[src/rtl/quad_encoder_bank.sv]
// Quadrature encoder bank: per-channel sync + glitch filter + x4 decoder,
// coherent snapshot shadows, windowed velocity and a registered read port.
module quad_encoder_bank #(
    parameter int unsigned N_CH       = 4,
    parameter int unsigned CNT_W      = 32,
    parameter int unsigned FILT_LEN   = 3,
    parameter int unsigned VEL_PERIOD = 50000
) (
    input  logic            clk,
    input  logic            reset_n,
    input  logic [N_CH-1:0] enc_a,
    input  logic [N_CH-1:0] enc_b,
    input  logic            snap_req,
    input  logic            clr_stb,
    input  logic [N_CH-1:0] clr_mask,
    input  logic [7:0]      rd_addr,
    output logic [31:0]     rd_data,
    output logic            err_any
);

    localparam int unsigned WIN_W = (VEL_PERIOD > 1) ? $clog2(VEL_PERIOD) : 1;
    localparam logic [WIN_W-1:0] WIN_LAST = WIN_W'(VEL_PERIOD - 1);

    logic [N_CH-1:0]                a_s1, b_s1;
    logic [N_CH-1:0][FILT_LEN-1:0]  a_sh, b_sh;
    logic [N_CH-1:0]                a_flt, b_flt, a_prev, b_prev;
    logic [N_CH-1:0][CNT_W-1:0]     live, live_nxt, shadow, ref_cnt, vel;
    logic [N_CH-1:0]                err, err_nxt;
    logic [N_CH-1:0][1:0]           diff;
    logic [7:0]                     seq;
    logic [WIN_W-1:0]               win;
    logic                           win_tc;
    logic [31:0]                    rd_nxt;

    // Gray position of an (A,B) pair: 00->0, 10->1, 11->2, 01->3
    function automatic logic [1:0] gray_pos(input logic a, input logic b);
        return {b, a ^ b};
    endfunction

    assign win_tc = (win == WIN_LAST);

    // Two-flop sync; sh[0] is the second sync stage and the window holds the last FILT_LEN samples
    always_ff @(posedge clk or negedge reset_n) begin
        if (!reset_n) begin
            a_s1   <= '0;
            b_s1   <= '0;
            a_sh   <= '0;
            b_sh   <= '0;
            a_flt  <= '0;
            b_flt  <= '0;
            a_prev <= '0;
            b_prev <= '0;
        end else begin
            a_s1   <= enc_a;
            b_s1   <= enc_b;
            a_prev <= a_flt;
            b_prev <= b_flt;
            for (int unsigned i = 0; i < N_CH; i++) begin
                a_sh[i] <= FILT_LEN'({a_sh[i], a_s1[i]});
                b_sh[i] <= FILT_LEN'({b_sh[i], b_s1[i]});
                if (&a_sh[i] || ~|a_sh[i]) a_flt[i] <= a_sh[i][0];
                if (&b_sh[i] || ~|b_sh[i]) b_flt[i] <= b_sh[i][0];
            end
        end
    end

    // Decode filtered transitions into step/jump, then apply clear with priority
    always_comb begin
        diff     = '0;
        live_nxt = live;
        err_nxt  = err;
        for (int unsigned i = 0; i < N_CH; i++) begin
            diff[i] = gray_pos(a_flt[i], b_flt[i]) - gray_pos(a_prev[i], b_prev[i]);
            case (diff[i])
                2'd1:    live_nxt[i] = live[i] + CNT_W'(1);
                2'd3:    live_nxt[i] = live[i] - CNT_W'(1);
                2'd2:    err_nxt[i]  = 1'b1;
                default: ;
            endcase
            if (clr_stb && clr_mask[i]) begin
                live_nxt[i] = '0;
                err_nxt[i]  = 1'b0;
            end
        end
    end

    // Live counts and sticky errors
    always_ff @(posedge clk or negedge reset_n) begin
        if (!reset_n) begin
            live    <= '0;
            err     <= '0;
            err_any <= 1'b0;
        end else begin
            live    <= live_nxt;
            err     <= err_nxt;
            err_any <= |err_nxt;
        end
    end

    // Snapshot takes the pre-update live set so a coincident clear still reports old counts
    always_ff @(posedge clk or negedge reset_n) begin
        if (!reset_n) begin
            shadow <= '0;
            seq    <= '0;
        end else if (snap_req) begin
            shadow <= live;
            seq    <= seq + 8'd1;
        end
    end

    // Velocity window: difference of live against the reference taken one window earlier
    always_ff @(posedge clk or negedge reset_n) begin
        if (!reset_n) begin
            win     <= '0;
            vel     <= '0;
            ref_cnt <= '0;
        end else begin
            win <= win_tc ? '0 : win + WIN_W'(1);
            for (int unsigned i = 0; i < N_CH; i++) begin
                if (win_tc) begin
                    vel[i]     <= live[i] - ref_cnt[i];
                    ref_cnt[i] <= live[i];
                end
                if (clr_stb && clr_mask[i]) ref_cnt[i] <= '0;
            end
        end
    end

    // Register map decode
    always_comb begin
        rd_nxt = '0;
        for (int unsigned i = 0; i < N_CH; i++) begin
            if (rd_addr == 8'(i))         rd_nxt = 32'(shadow[i]);
            if (rd_addr == 8'(32'h10 + i)) rd_nxt = 32'($signed(vel[i]));
        end
        if (rd_addr == 8'h20) rd_nxt = 32'(err);
        if (rd_addr == 8'h21) rd_nxt = 32'(seq);
    end

    // Registered read data
    always_ff @(posedge clk or negedge reset_n) begin
        if (!reset_n) rd_data <= '0;
        else          rd_data <= rd_nxt;
    end

endmodule
[config.mk]
export PLATFORM = ihp-sg13g2
export DESIGN_NAME = quad_encoder_bank
export DESIGN_NICKNAME = d
export VERILOG_FILES = /design/src/rtl/quad_encoder_bank.sv
export SDC_FILE = /design/constraint.sdc
export NUM_CORES = 2
export LEC_CHECK = 0
export ABC_AREA = 1
export BUFFER_PORTS_ARGS = -buffer_cell sg13g2_buf_1
export CORE_MARGIN = 22
export CORE_UTILIZATION = 48
export DETAILED_ROUTE_END_ITERATION = 10
export PLACE_DENSITY = 0.75
export SYNTH_ARGS = -nofsm -noshare
export SYNTH_HDL_FRONTEND = slang
export SYNTH_SLANG_ARGS = --single-unit
[constraint.sdc]
create_clock -name clk -period 2.7 [get_ports clk]
set_input_delay 0.135 -clock clk [delete_from_list [all_inputs] [get_ports clk]]
set_output_delay 0.135 -clock clk [all_outputs]
set_load 0.02 [all_outputs]
# Yosys cells after proc, flatten, opt, wreduce, memory -nomap -nowiden
# Cells that the tools add are included.
# classes
addsub,18
n_eq_ne,22
mux,35
n_bitwise,8
n_reduce_logical,46
# op_table
operator,n
32-bit two-way mux,22
32-bit case mux with 2 select lines,4
"32-bit by 1-bit adder with 32-bit output, second input constant",4
"32-bit by 1-bit subtractor with 32-bit output, second input constant",4
32-bit subtractor,4
"8-bit by 5-bit == test with 1-bit output, second input constant",4
3-bit AND reduction,8
3-bit OR reduction,8
"16-bit by 1-bit adder with 16-bit output, second input constant",1
"16-bit == test, second input constant",1
"2-bit == test, second input constant",8
"8-bit by 2-bit == test with 1-bit output, second input constant",2
"8-bit by 6-bit == test with 1-bit output, second input constant",2
16-bit two-way mux,1
3-bit nonzero test,4
"8-bit by 1-bit adder with 8-bit output, second input constant",1
"2-bit by 1-bit == test with 1-bit output, second input constant",4
"8-bit by 1-bit == test with 1-bit output, second input constant",1
1-bit zero test,8
8-bit zero test,1
1-bit logical OR,8
1-bit two-way mux,8
2-bit nonzero test,4
2-bit subtractor,4
3 further kinds,13
# totals
reg_bits,621
wordCells,170

# Longest topological paths before layout
# depth
ltp_word,11
ltp_mapped,37
mapped_depth_nobuf,37

# Worst setup path after synthesis
# Ideal clock, no wire load.
# synth_path
kind,reg-to-reg
startpoint,register b_flt[0]
endpoint,register live[31] in the netlist's numbering
arrival_time_ns,2.347
required_ns,2.580
setup_slack_ns,0.233
stages_incl_launch_ff,34
path_buffers,1
synth_period_minus_slack_ns,2.467
path_cell_list,dfrbpq_1 > xor2_1 > nor2_1 > nand2_2 > nand2_2 > buf_8 > xnor2_1 > nor2_2 > a21oi_2 > nand2_2 > nand3_1 > o21ai_1 > nand2_2 > o21ai_1 > nand2_2 > o21ai_1 > nand3_1 > nand2_2 > nand2_1 > nand2b_2 > nand2_2 > nand2_2 > nand2_2 > nand2_2 > nand2_2 > nand2_2 > nand3_1 > nand2_2 > nand2_2 > nand3_1 > nand3_1 > nand2_1 > nand2_2 > nor2b_1
# synth_between
elab_chain_cells,5
# synth_rtl
element,line,rtl
start: declaration,26,"logic [N_CH-1:0] a_flt, b_flt, a_prev, b_prev;"
start signal: indexed assignment,62,if (&b_sh[i] || ~|b_sh[i]) b_flt[i] <= b_sh[i][0];
1-bit XOR,37,"return {b, a ^ b};"
2-bit subtractor *,73,"diff[i] = gray_pos(a_flt[i], b_flt[i]) - gray_pos(a_prev[i], b_prev[i]);"
2-bit == test or 2-bit by 1-bit == test with 1-bit output (tied branches),74,case (diff[i])
32-bit case mux with 2 select lines,74,
32-bit two-way mux,80,if (clr_stb && clr_mask[i]) begin
end signal: assignment,94,live <= live_nxt;
end: declaration,27,"logic [N_CH-1:0][CNT_W-1:0] live, live_nxt, shadow, ref_cnt, vel;"
# Mark *: on every way between the ends. The rest lies on a longest branch, timed or not.
# A chain may end at the register's enable or synchronous reset.

# Worst setup path in the final report
# layout_path
startpoint,register b_prev[3]
endpoint,register live[127] in the netlist's numbering
# layout_between
elab_chain_cells,5
# layout_rtl
element,line,rtl
start: declaration,26,
start signal: assignment,57,b_prev <= b_flt;
1-bit XOR,37,
2-bit subtractor *,73,
2-bit == test or 2-bit by 1-bit == test with 1-bit output (tied branches),74,
32-bit case mux with 2 select lines,74,
32-bit two-way mux,80,
# Marked as above.

==> impl_metrics.tcl <==
set metrics [dict create \
    tns_ns -0.626 \
    cpMostUsedCell "nand2_2" \
    p_clk_share_pct 21.6 \
    rsz0062_at_grt "true" \
    vias 33000 \
    worstSkewPairLatency_ns 0.35 \
    timing.rr.start "b_prev[3]" \
    nNetsFinal 5058 \
    post_drt_via_cell_ratio 6.55 \
    fmax_mhz 354 \
    p_leak_nw 4030 \
    finalClockSkew_ns 0.0195 \
    cts.clk_slew.worst_paths_ns 0.02 \
    path_delay_family "simple AND/OR/NAND/NOR gates" \
    numClockSinks 621 \
    synthFlopType "dfrbpq_1" \
    cp_slowest_cell "dfrbpq_2" \
    die_w_um 406 \
    min_to "live[31]" \
    hold_viol_final 0 \
    setup.worst_path.class "reg -> reg" \
    power.net_switching_mw 12.3 \
    drtPass1Iterations 5 \
    synth_area_per_cell_um2 14.6 \
    core-area_um2 130000 \
    whs_path_depth 4 \
    critPathCaptureType "register" \
    tap_cells 0 \
    root_buffer "buf_16" \
    hp-start "clr_mask[0]" \
    drive_above_1_share_pct 10.9 \
    postLayoutCoreUtil_pct 55.8 \
    clockBufferDepth 3 \
    ios 57 \
    antenna_found_initial 1 \
    drc_errors 0 \
    switching_share_pct 33.0 \
    synthToLayoutAreaGrowth_pct 15.1 \
    start_kind "register" \
    synth.area.mux_share_pct 0 \
    die_area_um2 165000 \
    synth_compound_area_share_pct 16.3 \
    fillCellCount 7043 \
    first_global_vias 31500 \
    seqPwrFrac_pct 42.0 \
    crit_path_max_fanout 3 \
    synth_comb_area_leader "simple AND/OR/NAND/NOR gates" \
    synth_xor_area_share_pct 6.50 \
    avgRoutedWirePerCell_um 28.9 \
    grt_max_degree 17 \
    overflow 0 \
    p_per_area_nw_per_um2 514 \
    tightest_slew_ns 0.619 \
    internal_power_mw 25.0 \
    port-buffer-count 56 \
    drv_slew 0 \
    synth_cell_types 31 \
    critPathBufInv 1 \
    grt_pass1_wl_um 218000 \
    ant_nets 0 \
    cap_viol_max_count 0 \
    die_y_um 406 \
    syn-num-nets 4331 \
    antenna_cells 0 \
    drt_iter0_drc 2184 \
    cp_data_arrival_time_ns 3.04 \
    setup_viol 12 \
    tritoncts "built" \
    reg2reg_to "live[127]" \
    ys_ff_latch 621 \
    min_period_over_period_pct 105 \
    min_period_ns 2.83 \
    syn_area_um2 63000 \
    gp_congestion 0.530 \
    violations "max-fanout violations, negative setup slack" \
    hpwl_um 107000 \
    pwr-share-comb_pct 36.4 \
    wl_um 146000 \
    vdd_drop_max_uv 25200 \
    drv_fanout 1 \
    r2r_slack_ns -0.13 \
    hold_path.class "in -> reg" \
    synth-seq-area-share_pct 48.3 \
    reg2regPathDepth 33 \
    initial_core_util_pct 48.5 \
    synth_cells 4307 \
    setup_ws_ns -0.127 \
    outcome "complete, but fails checks" \
    cts_max_level 4 \
    yosys_warnings 1 \
    slew_headroom_pct 75.3 \
    slowest_delay_ns 0.19 \
    row_count 95 \
    grt_use_total_pct 11.1 \
    worstPathRequired_ns 2.92 \
    synthSimpleGateAreaFrac_pct 21.9 \
    numCtsBuffers 95 \
]
==> worst register-to-register path, delay by kind of cell (launching register included) <==
kind                   cells  stage delay [ns]
flip-flops                 1             0.19
AND/OR/NAND/NOR           29             2.10
XOR/XNOR                   2             0.27
buffers and inverters      1             0.06
AO/OA/AOI/OAI              1             0.07
==> stage by stage <==
step | instances | hold WS [ns] | power, mW | setup slack (ns) | cell area [um2]
after CTS | 4908 | 0.0142 | 35.6 | -0.0281 | 70700
after global routing | 5035 | 0.0381 | 39.1 | -0.434 | 72500
final | 5035 | 0.0613 | 37.3 | -0.127 | 72500
after detailed placement | 4565 | 0.184 | 26.9 | -0.0979 | 64300
after floorplan | 4307 | 0.167 | 24.0 | 0.233 | 63000
after global placement | 4565 | 0.185 | 26.6 | -0.0150 | 64300
==> what timing repair did <==
action                     CTS  global route
hold buffers                 8             0
pin swaps                   14            84
resized for setup           28           249
setup endpoints to repair   13            73
cloned                       0             0
hold endpoints to repair     8             0
setup buffers              237           234
==> synth_stat cells, types with 77 or more instances <==
cell type | n | area (um2)
nand2_1 | 655 | 4750
dfrbpq_1 | 621 | 30400
nor2_1 | 509 | 3690
a21oi_1 | 478 | 4340
o21ai_1 | 455 | 4130
inv_1 | 316 | 1720
xnor2_1 | 223 | 3240
buf_1 | 217 | 1570
nand3_1 | 174 | 1580
a22oi_1 | 139 | 1510
nand2_2 | 112 | 1220
nand2b_1 | 77 | 699
==> power by group through the flow <==
stage	logic (mW)	registers, mW	clock network [mW]
3_3_place_gp	10.9	15.7	0
3_5_place_dp	11.2	15.7	0
6_report	13.6	15.7	8.04
2_1_floorplan	8.86	15.1	0
5_1_grt	15.0	15.8	8.36
4_1_cts	12.0	15.6	8.02
==> routing by layer <==
| layer | track usage (%) | up-vias | wire (um) |
|---|---|---|---|
| Metal1 | - | 16100 | - |
| Metal2 | 26.4 | 15400 | 70000 |
| Metal3 | 17.9 | 1367 | 64400 |
| Metal4 | 0.919 | 41 | 10700 |
| Metal5 | 0.0740 | - | 519 |
==> how the worst max path moves through the flow <==
stage | depth (start not counted) | to | startpoint
floorplan | 33 | live[31] | b_flt[0]
global placement | 24 | live[127] | b_flt[3]
detailed placement | 35 | vel[30] | ref_cnt[1]
CTS | 40 | vel[97] | live[97]
global route | 33 | live[127] | b_prev[3]
finish | 33 | live[127] | b_prev[3]
==> cell usage in the layout (no fill, tap or decap), types with 2 or more instances in the layout <==
cell / n
buf_1: 813
dfrbpq_1: 602
nor2_1: 491
nand2_1: 484
a21oi_1: 467
o21ai_1: 455
inv_1: 306
nand2_2: 283
xnor2_1: 223
nand3_1: 174
a22oi_1: 139
buf_16: 97
nand2b_1: 74
nor2b_1: 62
xor2_1: 59
buf_2: 48
nand4_1: 43
inv_2: 31
and2_1: 26
nor3_1: 25
nor2_2: 23
dfrbpq_2: 19
a21oi_2: 15
a221oi_1: 10
nand3b_1: 10
a21o_1: 9
buf_8: 8
dlygate4sd3_1: 8
buf_4: 8
inv_4: 7
nor4_1: 6
nand2b_2: 6
nor2b_2: 2
==> layout make-up <==
cell class                 count  area, um2  area share [%]
sequential                   621      30500            42.0
multi-input combinational   3088      28900            39.9
timing repair buffer         884       6750            9.30
clock buffer                  98       4420            6.10
inverter                     344       1970            2.71
==> state kept, by name (all words and copies together) (netlist names) <==
signal,cells
rd_data,32
b_s1,4
win,16
seq,8
a_s1,4
shadow,128
a_sh,12
ref_cnt,128
vel,128
err_any,1
b_sh,12
a_flt,4
err,4
b_flt,4
b_prev,4
live,128
a_prev,4
==> kinds of logic (layout without fill, tap and decap cells) <==
kind of cell | Yosys count | in the layout
xor+xnor | 282 | 282
simple gates | 1711 | 1711
buf+inv | 598 | 1326
compound gates | 1095 | 1095
flops | 621 | 621
No activity file was read; power rests on OpenSTA's default activity.
